<file path="config.mk">
export PLATFORM = ihp-sg13g2
export DESIGN_NAME = ripple_tap_monitor
export DESIGN_NICKNAME = d
export VERILOG_FILES = /design/src/rtl/ripple_pkg.sv /design/src/rtl/ripple_sync_filter.sv /design/src/rtl/ripple_tap_monitor.sv
export SDC_FILE = /design/constraint.sdc
export NUM_CORES = 1
export LEC_CHECK = 0
export BUFFER_PORTS_ARGS = -buffer_cell sg13g2_buf_1
export CAP_MARGIN = 40
export CORE_UTILIZATION = 50
export DETAILED_ROUTE_END_ITERATION = 7
export GPL_TIMING_DRIVEN = 0
export PLACE_DENSITY_LB_ADDON = 0.05
export SYNTH_ARGS = -nofsm -noshare
export SYNTH_HDL_FRONTEND = slang
export SYNTH_SLANG_ARGS = --single-unit
</file>
<file path="constraint.sdc">
create_clock -name clk -period 2.45 [get_ports clk]
set_input_delay 0 -clock clk [delete_from_list [all_inputs] [get_ports clk]]
set_output_delay 0 -clock clk [all_outputs]
set_load 0.02 [all_outputs]
</file>
<file path="src/rtl/ripple_pkg.sv">
// Shared types and helpers for the ripple counter tap monitor.
// Contents:
//   state_e   - monitor FSM states (acquire baseline / track changes)
//   MaxW      - widest counter the delta helper supports
//   delta_mod - forward distance from old to new, modulo 2^width
package ripple_pkg;

  localparam int unsigned MaxW = 8;

  typedef enum logic [0:0] {
    StAcq,
    StTrack
  } state_e;

  function automatic logic [MaxW-1:0] delta_mod(input logic [MaxW-1:0] new_v,
                                                input logic [MaxW-1:0] old_v,
                                                input int unsigned     width);
    logic [MaxW-1:0] diff;
    logic [MaxW-1:0] mask;
    diff = new_v - old_v;
    mask = MaxW'((32'd1 << width) - 32'd1);
    return diff & mask;
  endfunction

endpackage

</file>
<file path="src/rtl/ripple_sync_filter.sv">
// Synchronizer plus run-length filter for the raw ripple counter output.
// Ports:
//   clk       in   system clock, rising edge
//   rst       in   synchronous active-high reset
//   cnt_in    in   raw counter value, asynchronous to clk
//   acc_val   out  most recently accepted (settled) value
//   acc_pulse out  1-cycle pulse each time a value newly settles
// A value settles once STABLE_CYC consecutive synchronized samples agree. The pulse
// fires once per settling; the parent decides whether it is a real change.
module ripple_sync_filter #(
  parameter int unsigned CNT_W       = 2,
  parameter int unsigned SYNC_STAGES = 2,
  parameter int unsigned STABLE_CYC  = 2
) (
  input  logic             clk,
  input  logic             rst,
  input  logic [CNT_W-1:0] cnt_in,
  output logic [CNT_W-1:0] acc_val,
  output logic             acc_pulse
);

  localparam int unsigned RunW = $clog2(STABLE_CYC + 1);
  localparam logic [RunW-1:0] RunMax = RunW'(STABLE_CYC);

  logic [CNT_W-1:0] sync_q [SYNC_STAGES];
  logic             start_q;
  logic [CNT_W-1:0] prev_q;
  logic [RunW-1:0]  run_q, run_d;
  logic [CNT_W-1:0] acc_val_q;
  logic             acc_pulse_q;
  logic [CNT_W-1:0] samp;
  logic             new_acc;

  assign samp = sync_q[SYNC_STAGES-1];

  always_comb begin
    run_d   = run_q;
    new_acc = 1'b0;
    if (start_q) begin
      if ((run_q != '0) && (samp == prev_q)) begin
        if (run_q != RunMax) begin
          run_d = run_q + 1'b1;
        end
      end else begin
        run_d = RunW'(1);
      end
      // Fire only on the cycle the run first reaches the threshold.
      new_acc = (run_d == RunMax) && ((run_q != RunMax) || (samp != prev_q));
    end
  end

  always_ff @(posedge clk) begin
    if (rst) begin
      for (int i = 0; i < SYNC_STAGES; i++) begin
        sync_q[i] <= '0;
      end
      start_q     <= 1'b0;
      prev_q      <= '0;
      run_q       <= '0;
      acc_val_q   <= '0;
      acc_pulse_q <= 1'b0;
    end else begin
      sync_q[0] <= cnt_in;
      for (int i = 1; i < SYNC_STAGES; i++) begin
        sync_q[i] <= sync_q[i-1];
      end
      // The first edge after release only refills the front stage; filtering starts next edge.
      start_q <= 1'b1;
      if (start_q) begin
        prev_q <= samp;
        run_q  <= run_d;
      end
      acc_pulse_q <= new_acc;
      if (new_acc) begin
        acc_val_q <= samp;
      end
    end
  end

  assign acc_val   = acc_val_q;
  assign acc_pulse = acc_pulse_q;

endmodule

</file>
<file path="src/rtl/ripple_tap_monitor.sv">
// Monitors a glitchy 2-bit ripple counter and presents a clean extended count.
// Ports:
//   clk        in   system clock, rising edge
//   rst        in   synchronous active-high reset
//   cnt_in     in   raw ripple counter output
//   clr_err    in   clears err_sticky (set wins over clear)
//   count_out  out  {wrap count, accepted low value}
//   count_vld  out  high once a baseline has been acquired
//   step       out  pulse: accepted value is previous + 1
//   wrap       out  pulse: step from all-ones to zero
//   skip_err   out  pulse: accepted change was not +1
//   err_sticky out  latched skip_err
module ripple_tap_monitor
  import ripple_pkg::*;
#(
  parameter int unsigned CNT_W       = 2,
  parameter int unsigned EXT_W       = 6,
  parameter int unsigned SYNC_STAGES = 2,
  parameter int unsigned STABLE_CYC  = 2
) (
  input  logic                   clk,
  input  logic                   rst,
  input  logic [CNT_W-1:0]       cnt_in,
  input  logic                   clr_err,
  output logic [EXT_W+CNT_W-1:0] count_out,
  output logic                   count_vld,
  output logic                   step,
  output logic                   wrap,
  output logic                   skip_err,
  output logic                   err_sticky
);

  logic [CNT_W-1:0] acc_val;
  logic             acc_pulse;

  ripple_sync_filter #(
    .CNT_W      (CNT_W),
    .SYNC_STAGES(SYNC_STAGES),
    .STABLE_CYC (STABLE_CYC)
  ) u_filter (
    .clk      (clk),
    .rst      (rst),
    .cnt_in   (cnt_in),
    .acc_val  (acc_val),
    .acc_pulse(acc_pulse)
  );

  state_e           state_q, state_d;
  logic [CNT_W-1:0] base_q, base_d;
  logic [EXT_W-1:0] ext_q, ext_d;
  logic             vld_q, vld_d;
  logic             step_q, step_d;
  logic             wrap_q, wrap_d;
  logic             skip_q, skip_d;
  logic             err_q, err_d;
  logic [CNT_W-1:0] delta;

  assign delta = CNT_W'(delta_mod(MaxW'(acc_val), MaxW'(base_q), CNT_W));

  always_comb begin
    state_d = state_q;
    base_d  = base_q;
    ext_d   = ext_q;
    vld_d   = vld_q;
    step_d  = 1'b0;
    wrap_d  = 1'b0;
    skip_d  = 1'b0;
    err_d   = err_q;
    case (state_q)
      StAcq: begin
        if (acc_pulse) begin
          base_d  = acc_val;
          ext_d   = '0;
          vld_d   = 1'b1;
          state_d = StTrack;
        end
      end
      StTrack: begin
        // A re-settle on the current baseline (glitch that returned) is not a change.
        if (acc_pulse && (acc_val != base_q)) begin
          base_d = acc_val;
          if (delta == CNT_W'(1)) begin
            step_d = 1'b1;
            if (acc_val == '0) begin
              wrap_d = 1'b1;
              ext_d  = ext_q + 1'b1;
            end
          end else begin
            skip_d = 1'b1;
          end
        end
      end
      default: state_d = StAcq;
    endcase
    if (skip_d) begin
      err_d = 1'b1;
    end else if (clr_err) begin
      err_d = 1'b0;
    end
  end

  always_ff @(posedge clk) begin
    if (rst) begin
      state_q <= StAcq;
      base_q  <= '0;
      ext_q   <= '0;
      vld_q   <= 1'b0;
      step_q  <= 1'b0;
      wrap_q  <= 1'b0;
      skip_q  <= 1'b0;
      err_q   <= 1'b0;
    end else begin
      state_q <= state_d;
      base_q  <= base_d;
      ext_q   <= ext_d;
      vld_q   <= vld_d;
      step_q  <= step_d;
      wrap_q  <= wrap_d;
      skip_q  <= skip_d;
      err_q   <= err_d;
    end
  end

  assign count_out  = {ext_q, base_q};
  assign count_vld  = vld_q;
  assign step       = step_q;
  assign wrap       = wrap_q;
  assign skip_err   = skip_q;
  assign err_sticky = err_q;

endmodule

</file>
==> flow_metrics.tcl, run 1 <==
set metrics [dict create \
    status "finished, final reports clean" \
    fillers 221 \
    fin_worst_skew_ps 9.54 \
    p_leak_nw 112 \
    taps 0 \
    pwr_density_cell_nw_per_um2 284 \
    hold_viol_final 0 \
    ant_nets 0 \
    dieArea_um2 10200 \
    die_w_um 101 \
    stdcell_count 178 \
    syn_inst 125 \
    drtIter0Drc 42 \
    syn_avg_cell_area_um2 17.5 \
    clk_latency_ps 210 \
    end_kind "flip-flop" \
    std_cell_rows 17 \
    core_region_area_um2 4230 \
    synth_warnings 1 \
    grt_pass1_wl_um 5440 \
    diodes 0 \
    placed_cells 169 \
    overflow 0 \
    min_period_over_period_pct 42.4 \
    maxCapViolCount 0 \
    drc_errors 0 \
    wirelength_metal2_um 1860 \
    io_buffers 16 \
    drive_above_1_share_pct 5.06 \
    final_nets 183 \
    hpwlAfterDp_um 2610 \
    ir_worst_vdd_mv 2.67 \
    cts_max_level 2 \
    drt_pre_antenna_iters 4 \
    metal4_length_um 91 \
    rsz0062_at_grt "false" \
    die_h_um 101 \
    crit_fanout 6 \
    tightest_slew_ps 194 \
    cts.sinks 26 \
    finish.utilization_pct 61.4 \
    cp.arrival_ps 1130 \
    total_power_w 0.000737 \
    grt_max_degree 9 \
    initial_utilization_pct 51.7 \
    clk_pin_slew_ps 70 \
    area_delta_synth_final_pct 18.7 \
    min_period_ps 1040 \
    route.vias.total 918 \
    grt_util_all_layers_pct 4.90 \
    cts_max_path_buffers 2 \
    synth-seq-cells 26 \
    start_kind "flip-flop" \
    cts_tree "done" \
    drv_fanout 0 \
    max_freq_mhz 963 \
    routedWlPerCell_um 18.8 \
    ios 18 \
    final_cell_mix "dfrbpq_1 (26), tiehi (26), nand2_1 (23)" \
    root_buffer "buf_2" \
    tritoncts.num_buffers 5 \
    setup_viol 0 \
    cp.required_ps 2540 \
    max_slew_margin_pct 92.3 \
    synthesis.area_um2 2180 \
    wl_metal3_um 1410 \
    postCtsSetupBuffers 0 \
    place_area_um2 2500 \
    yosysSeqAreaShare_pct 58.3 \
    hold_class "in -> reg" \
    antenna_found_initial 0 \
    finalSetupTns_ps 0 \
    drv_slew 0 \
    path_class "reg -> reg" \
    top_layer "Metal4" \
    design_area_um2 2590 \
    wirelength_um 3350 \
    post_cts_resized 0 \
    ys_types 25 \
    first_global_vias 887 \
    seq_area_um2 1270 \
    drt-vias-per-instance 5.16 \
    multi_input_area_um2 849 \
    routabilityCongestion 0.471 \
]
through the flow:
step,hold slack [ps],setup WS (ps)
final,24.3,1410
after global routing,18.2,1350
after CTS,15.6,1390
after detailed placement,149,1420
after global placement,148,1470
after floorplan,90.1,1480
cell families (layout without fill, tap and decap cells):
group                  Yosys count  after routing  synth area share [%]
flip-flops                      26             26                  58.3
buffers and inverters            9             37                  2.49
XOR/XNOR                         4              4                  2.66
other                            1             26                 0.332
multiplexers                     3              3                  2.49
AO/OA/AOI/OAI                   22             22                  9.47
AND/OR/NAND/NOR                 60             60                  24.3
path summary, 6_finish.rpt:
path | from | endpoint | slack [ps] | cells past startpoint
worst min register to register | u_filter.sync_q[0][0] | u_filter.sync_q[0][2] | 270 | 1
worst min-delay path | rst | step | 20 | 2
worst max-delay path | base_q[1] | ext_q[4] | 1410 | 4
worst max register to register | base_q[1] | ext_q[4] | 1410 | 4
repair_timing:
| action | 4_1_cts | 5_1_grt |
|---|---|---|
| endpoints found under the hold margin | 2 | 0 |
| setup endpoints to repair | 0 | 0 |
| hold buffers | 2 | 0 |
cell usage after synthesis:
cell type,instances,area (µm²)
dfrbpq_1,26,1270
nand2_1,23,167
a21oi_1,15,136
inv_1,6,32.7
nor2b_1,6,54.4
nor3_1,5,45.4
o21ai_1,5,45.4
nand2b_1,4,36.3
nor2_1,4,29.0
and2_1,3,27.2
buf_1,3,21.8
mux2_1,3,54.4
nand4_1,3,32.7
nand3_1,2,18.1
nor2b_2,2,25.4
nor4_1,2,21.8
or2_1,2,18.1
or4_1,2,29.0
xnor2_1,2,29.0
xor2_1,2,29.0
a21oi_2,1,14.5
a22oi_1,1,10.8
and4_1,1,14.5
nand2_2,1,10.9
tiehi,1,7.26
metal layers:
layer	GRT usage [%]	up-vias
Metal1	-	523
Metal3	7.60	20
Metal4	0.189	0
Metal5	0	-
Metal2	12.5	375
sequential cells by signal, indices dropped and copies added, names as in the netlist, 2 cells and up:
| name | cells |
|---|---|
| base_q | 2 |
| ext_q | 6 |
| u_filter.acc_val | 2 |
| u_filter.prev_q | 2 |
| u_filter.run_q | 2 |
| u_filter.sync_q | 4 |
worst max-delay path: stages (launching register included):
cell      delay (ps)
dfrbpq_1         240
nor2b_2          190
and4_1           230
mux2_1           190
a21oi_2           70
layout make-up:
type,count,area share (%)
repair buffers,21,6.58
tie cells,26,7.28
clock buffers,5,1.75
clock inverters,2,0.420
multi-input cells,89,32.8
inverters,6,1.26
plain buffers,3,0.840
flip-flops and latches,26,49.1
report_power, final:
part           internal (W)  switching (W)  total (W)
clock network     0.0000435      0.0000851   0.000129
logic            0.00000958      0.0000163  0.0000259
registers          0.000578     0.00000530   0.000583
No activity file was read; power rests on OpenSTA's default activity.
==> run 2: changes to the inputs <==
--- a/config.mk
+++ b/config.mk
@@ -5,6 +5,7 @@
 export SDC_FILE = /design/constraint.sdc
 export NUM_CORES = 1
 export LEC_CHECK = 0
+export ABC_AREA = 1
 export BUFFER_PORTS_ARGS = -buffer_cell sg13g2_buf_1
 export CAP_MARGIN = 40
 export CORE_UTILIZATION = 50
==> constraint.sdc (replaced) <==
create_clock -name clk -period 1 [get_ports clk]
set_input_delay 0 -clock clk [delete_from_list [all_inputs] [get_ports clk]]
set_output_delay 0 -clock clk [all_outputs]
set_load 0.02 [all_outputs]
==> run 2 against run 1 <==
  * Register-to-register slack worse by 1400 ps
  * Sequential power increased by 150%
  * Sequential share of layout area decreased by 1.3 points
  * Die area shrank 0.17%
  * Clock power grew to 2.5 times the previous value
  * Core utilization grew 2.7 points
  * Critical path type unchanged
  * Highest routed layer unchanged
==> flow_metrics.tcl, run 2 <==
set metrics [dict create \
    drive_above_1_share_pct 10.3 \
    cp.required_ps 1110 \
    die_h_um 101 \
    yosysMostFrequentCell "dfrbpq_1" \
    drt-vias-per-instance 5.10 \
    tritoncts.num_buffers 5 \
    cp.arrival_ps 1090 \
    wirelength_um 3420 \
    cts_max_level 2 \
    dieArea_um2 10200 \
    drv_fanout 0 \
    hold_class "in -> reg" \
    synth_top_cell_area_share_pct 58.5 \
    route.vias.total 990 \
    setup_slack_ps 16.0 \
    crit_fanout 5 \
    rr_startpoint "base_q[1]" \
    final_nets 199 \
    diodes 0 \
    fin_worst_skew_ps 9.23 \
    cts_tree "done" \
    ios 18 \
    status "finished, final reports clean" \
    whs_path_depth 3 \
    tightest_slew_ps 167 \
    ys_types 18 \
    largestRegisters "ext_q: 6 flops, u_filter.sync_q: 4 flops" \
    grt_pass1_wl_um 5520 \
    place_ws_ps -168 \
    drt_pre_antenna_iters 4 \
    hpwlAfterDp_um 2570 \
    slowest_stage "dfrbpq_2" \
    die_w_um 101 \
    initial_utilization_pct 51.9 \
    routabilityCongestion 0.465 \
    maxCapViolCount 0 \
    core_region_area_um2 4190 \
    max_freq_mhz 1020 \
    placed_cells 178 \
    holdPathEnd "ext_q[3]" \
    first_global_vias 935 \
    setup_viol 0 \
    ir_worst_vdd_mv 6.69 \
    overflow 0 \
    cts.sinks 26 \
    p_leak_nw 102 \
    root_buffer "buf_2" \
    fillers 228 \
    finish.utilization_pct 64.1 \
    final_common_cell "tiehi" \
    grt_util_all_layers_pct 4.86 \
    std_cell_rows 17 \
    stdcell_count 194 \
    drc_errors 0 \
    synth-seq-cells 26 \
    ant_nets 0 \
    synth_common_cells "dfrbpq_1 (26), a21oi_1 (18), nand2_1 (18)" \
    synthesis.area_um2 2180 \
    min_period_ps 984 \
    start_kind "flip-flop" \
    crit_path_max_incr_delay_ps 220 \
    r2r-end "ext_q[5]" \
    clk_pin_slew_ps 80 \
    yosysTopAreaCell "dfrbpq_1" \
    cts_max_path_buffers 2 \
    rrSetupSlack_ps 20 \
    drtIter0Drc 53 \
    hold_viol_final 0 \
    io_buffers 17 \
    top_register "ext_q" \
    yosysSeqAreaShare_pct 58.5 \
    cpMostUsedCell "nand3_1" \
    pwr_density_cell_nw_per_um2 698 \
    synth_warnings 1 \
    largest_register_ffs 6 \
    taps 0 \
    path_cells "xnor2_1, a21oi_2, nand3_1, buf_2, nand3_1, a21oi_1" \
    clk_latency_ps 210 \
    grt_max_degree 9 \
    syn_avg_cell_area_um2 16.3 \
    hp-start "rst" \
    area_delta_synth_final_pct 23.3 \
    synth-main-ff-cell "dfrbpq_1" \
    min_period_over_period_pct 98.4 \
    drv_slew 0 \
    routedWlPerCell_um 17.6 \
    path_class "reg -> reg" \
    synth_area_leaders "dfrbpq_1 (58%), a21oi_1 (7.5%), nand2_1 (6.0%), inv_1 (4.2%), nor2b_1 (3.7%)" \
    max_slew_margin_pct 93.3 \
    syn_inst 134 \
    r2r_cells 6 \
    final_cell_mix "tiehi (26), buf_1 (25), dfrbpq_1 (20)" \
    rsz0062_at_grt "true" \
    antenna_found_initial 0 \
    end_kind "flip-flop" \
]
==> run 2: kinds of logic after synthesis <==
kind of cell	synth area share, %
compound gates	11.5
xor+xnor	3.33
buf+inv	4.91
flops	58.5
other cells	0.333
simple gates	21.5
==> run 2: repair_timing <==
item,in CTS,in global routing
setup endpoints to repair,8,12
resized for setup,3,6
hold endpoints to repair,7,0
hold buffers,4,0
pin swaps,1,4
setup buffers,1,4
==> run 2: critical path: cells and delay by family (launching register included) <==
kind / cells / cell delay (ps)
flip-flops: 1 / 220
AND/OR/NAND/NOR: 2 / 200
buffers and inverters: 1 / 140
AO/OA/AOI/OAI: 2 / 200
XOR/XNOR: 1 / 140
==> run 2: how the worst max path moves through the flow <==
stage	depth (start not counted)	slack [ps]	start	to
after CTS	6	-2	u_filter.acc_val[1]	ext_q[5]
after detailed placement	7	-170	u_filter.acc_val[1]	ext_q[5]
after floorplan	7	30	base_q[1]	ext_q[3]
after global routing	6	-70	u_filter.acc_val[1]	ext_q[4]
after global placement	7	-150	u_filter.acc_val[1]	ext_q[5]
final	6	20	base_q[1]	ext_q[5]
==> run 2: power breakdown <==
part | internal, W | switching (W) | total [W]
registers | 0.00143 | 0.0000167 | 0.00145
clock network | 0.000107 | 0.000218 | 0.000325
logic | 0.0000426 | 0.0000616 | 0.000104
==> run 2: metrics by stage <==
step	setup TNS [ps]	instance area, µm²	total power (W)	hold slack (ps)
2_1_floorplan	0	2360	0.00154	52.7
3_3_place_gp	-824	2490	0.00156	149
3_5_place_dp	-961	2500	0.00156	152
4_1_cts	-2.16	2640	0.00188	26.9
5_1_grt	-329	2690	0.00194	41.4
6_report	0	2690	0.00187	40.1
==> run 2: cell type report <==
type | instances | area (µm²) | share of cell area, %
clock inverter | 2 | 10.9 | 0.405
timing repair buffer | 28 | 241 | 8.98
sequential | 26 | 1280 | 47.8
buffer | 2 | 14.5 | 0.540
inverter | 17 | 92.5 | 3.44
tie | 26 | 189 | 7.02
clock buffer | 5 | 45.4 | 1.69
multi-input combinational | 88 | 809 | 30.1
==> run 2: layer usage <==
| metal | GRT usage [%] | share of wire, % | vias up | wire (µm) |
|---|---|---|---|---|
| Metal1 | - | - | 547 | - |
| Metal2 | 13.7 | 58 | 414 | 2000 |
| Metal3 | 6.60 | 38 | 29 | 1310 |
| Metal4 | 0.189 | 3.4 | 0 | 116 |
| Metal5 | 0 | 0 | - | 0 |
==> run 3: changes to the inputs <==
--- a/config.mk
+++ b/config.mk
@@ -12,6 +12,7 @@
 export DETAILED_ROUTE_END_ITERATION = 7
 export GPL_TIMING_DRIVEN = 0
 export PLACE_DENSITY_LB_ADDON = 0.05
+export SLEW_MARGIN = 25
 export SYNTH_ARGS = -nofsm -noshare
 export SYNTH_HDL_FRONTEND = slang
 export SYNTH_SLANG_ARGS = --single-unit
==> constraint.sdc (replaced) <==
create_clock -name clk -period 1.05 [get_ports clk]
set_input_delay 0 -clock clk [delete_from_list [all_inputs] [get_ports clk]]
set_output_delay 0 -clock clk [all_outputs]
set_load 0.05 [all_outputs]
==> run 3 against run 2 <==
  * Critical path depth up 1
  * Final cell count down 1.5%
  * Core utilization down 0.61 points
  * Worst setup slack better by 54 ps
  * First-iteration DRC count down 36%
  * Fmax up 0.36%
  * Critical endpoint is now ext_q[1]
  * Flip-flop and latch count unchanged
  * Combinational power about the same
  * Sequential share of layout area up 0.46 points
  * Global-route usage about the same
  * Die area unchanged
==> flow_metrics.tcl, run 3 (same netlist as run 2, synthesis figures left out) <==
set metrics [dict create \
    wl_metal3_um 1180 \
    area_delta_synth_final_pct 22.1 \
    die_h_um 101 \
    largest_register_ffs 6 \
    top_register "ext_q" \
    rr_startpoint "u_filter.acc_val[1]" \
    min_period_ps 980 \
    cp.arrival_ps 1080 \
    final_cell_mix "tiehi (26), buf_1 (22), dfrbpq_1 (20)" \
    setup_slack_ps 69.5 \
    grt_max_degree 9 \
    diodes 0 \
    metal4_length_um 51 \
    place_ws_ps -106 \
    p_comb_share_pct 5.7 \
    route.vias.total 931 \
    dieArea_um2 10200 \
    ios 18 \
    clk_latency_ps 210 \
    grt_pass1_wl_um 5520 \
    drc_errors 0 \
    internal_power_w 0.00150 \
    ir_worst_vdd_mv 7.64 \
    root_buffer "buf_2" \
    std_cell_rows 17 \
    cp-endpoint "ext_q[1]" \
    cts_tree "done" \
    path_cells "xnor2_1, nand2_2, nand2_2, nand3_1, buf_2, nand3_1, a21oi_1" \
    drv_fanout 0 \
    cts.sinks 26 \
    p_leak_nw 108 \
    net-switching-power_w 0.000282 \
    routedWlPerCell_um 17.3 \
    top_layer "Metal4" \
    cp.required_ps 1150 \
    critPathLaunch "u_filter.acc_val[1]" \
    r2r-end "ext_q[1]" \
    drv_slew 0 \
    clk_pin_slew_ps 80 \
    rsz0062_at_grt "false" \
    overflow 0 \
    antenna_found_initial 0 \
    r2r_cells 7 \
    hold_class "reg -> reg" \
    drive_above_1_share_pct 9.95 \
    taps 0 \
    end_kind "flip-flop" \
    crit_fanout 5 \
    min_period_over_period_pct 93.4 \
    cts_max_level 2 \
    final_nets 196 \
    pwr_density_cell_nw_per_um2 670 \
    hpwlAfterDp_um 2510 \
    tightest_slew_ps 227 \
    core_region_area_um2 4190 \
    whs_path_depth 1 \
    first_global_vias 966 \
    cts_max_path_buffers 2 \
    path_class "reg -> reg" \
    final_common_cell "tiehi" \
    routabilityCongestion 0.465 \
    status "finished, final reports clean" \
    power_frac_seq_pct 77.2 \
    largestRegisters "ext_q: 6 flops, u_filter.sync_q: 4 flops" \
    drtIter0Drc 34 \
    hold_viol_final 0 \
    fin_worst_skew_ps 10.5 \
    wirelength_um 3300 \
    max_slew_margin_pct 91.0 \
    maxCapViolCount 0 \
    drt_pre_antenna_iters 4 \
    die_w_um 101 \
    max_freq_mhz 1020 \
    setup_viol 0 \
    initial_utilization_pct 51.9 \
    slowest_stage "dfrbpq_2" \
    tritoncts.num_buffers 5 \
    clkPwrFrac_pct 17.1 \
    switching_share_pct 15.8 \
    ant_nets 0 \
    wirelength_metal2_um 2060 \
    total_power_w 0.00178 \
    start_kind "flip-flop" \
    rrSetupSlack_ps 70 \
    grt_util_all_layers_pct 4.88 \
    io_buffers 17 \
    crit_path_max_incr_delay_ps 230 \
    drt-vias-per-instance 4.87 \
]
==> run 3: cell types whose count changed in the layout (fill, tap and decap cells not counted), sizes merged <==
cell	before	now
buf	31	28
==> run 3: per-layer routing <==
metal   GRT usage (%)  vias up
Metal1              -      540
Metal2           13.8      381
Metal4              0        0
Metal5              0        -
Metal3           6.74       10
==> run 3: worst min-delay path by stage <==
stage                               start               endpoint  slack (ps)
global route        u_filter.sync_q[0][1]  u_filter.sync_q[0][3]         280
finish              u_filter.sync_q[0][0]  u_filter.sync_q[0][2]         270
global placement                cnt_in[0]  u_filter.sync_q[0][0]         150
floorplan                             rst               ext_q[1]          50
detailed placement              cnt_in[1]  u_filter.sync_q[0][1]         150
CTS                               clr_err             err_sticky           7
==> run 3: layout make-up <==
type | count | area [µm²]
Clock buffer | 5 | 45.4
Fill cell | 211 | 1530
Clock inverter | 2 | 10.9
Timing Repair Buffer | 25 | 220
Sequential cell | 26 | 1280
Tie cell | 26 | 189
Inverter | 17 | 92.5
Multi-Input combinational cell | 88 | 806
Buffer | 2 | 14.5
==> run 3: stage by stage <==
stage / hold WS [ps] / utilization, % / setup TNS (ps) / cell area [µm²] / std cells
2_1_floorplan: 52.7 / - / 0 / 2370 / 159
3_3_place_gp: 149 / 59.4 / -559 / 2490 / 176
3_5_place_dp: 150 / 59.7 / -584 / 2510 / 178
4_1_cts: 7.12 / 62.5 / 0 / 2620 / 189
5_1_grt: 281 / 63.5 / 0 / 2660 / 191
6_report: 268 / 63.5 / 0 / 2660 / 191
==> run 3: critical path, delay by kind of cell, from the launching register on <==
family,cells,cell delay [ps]
buffers and inverters,1,140
AND/OR/NAND/NOR,4,310
XOR/XNOR,1,140
flip-flops,1,230
AO/OA/AOI/OAI,1,60
==> run 3: what timing repair did <==
item / 4_1_cts / 5_1_grt
hold endpoints to repair: 6 / 1
resized for setup: 0 / 5
pin swaps: 0 / 6
hold buffers: 3 / 1
endpoints found under the setup margin: 6 / 11
gates cloned: 0 / 0
setup buffers: 1 / 1
==> run 3: power groups by stage <==
| stage | Sequential, W | Combinational [W] | Clock, W |
|---|---|---|---|
| after global routing | 0.00137 | 0.000116 | 0.000353 |
| after floorplan | 0.00141 | 0.0000606 | 0 |
| after CTS | 0.00137 | 0.0000966 | 0.000320 |
| final | 0.00138 | 0.000102 | 0.000305 |
| after global placement | 0.00140 | 0.0000853 | 0 |
| after detailed placement | 0.00140 | 0.0000898 | 0 |
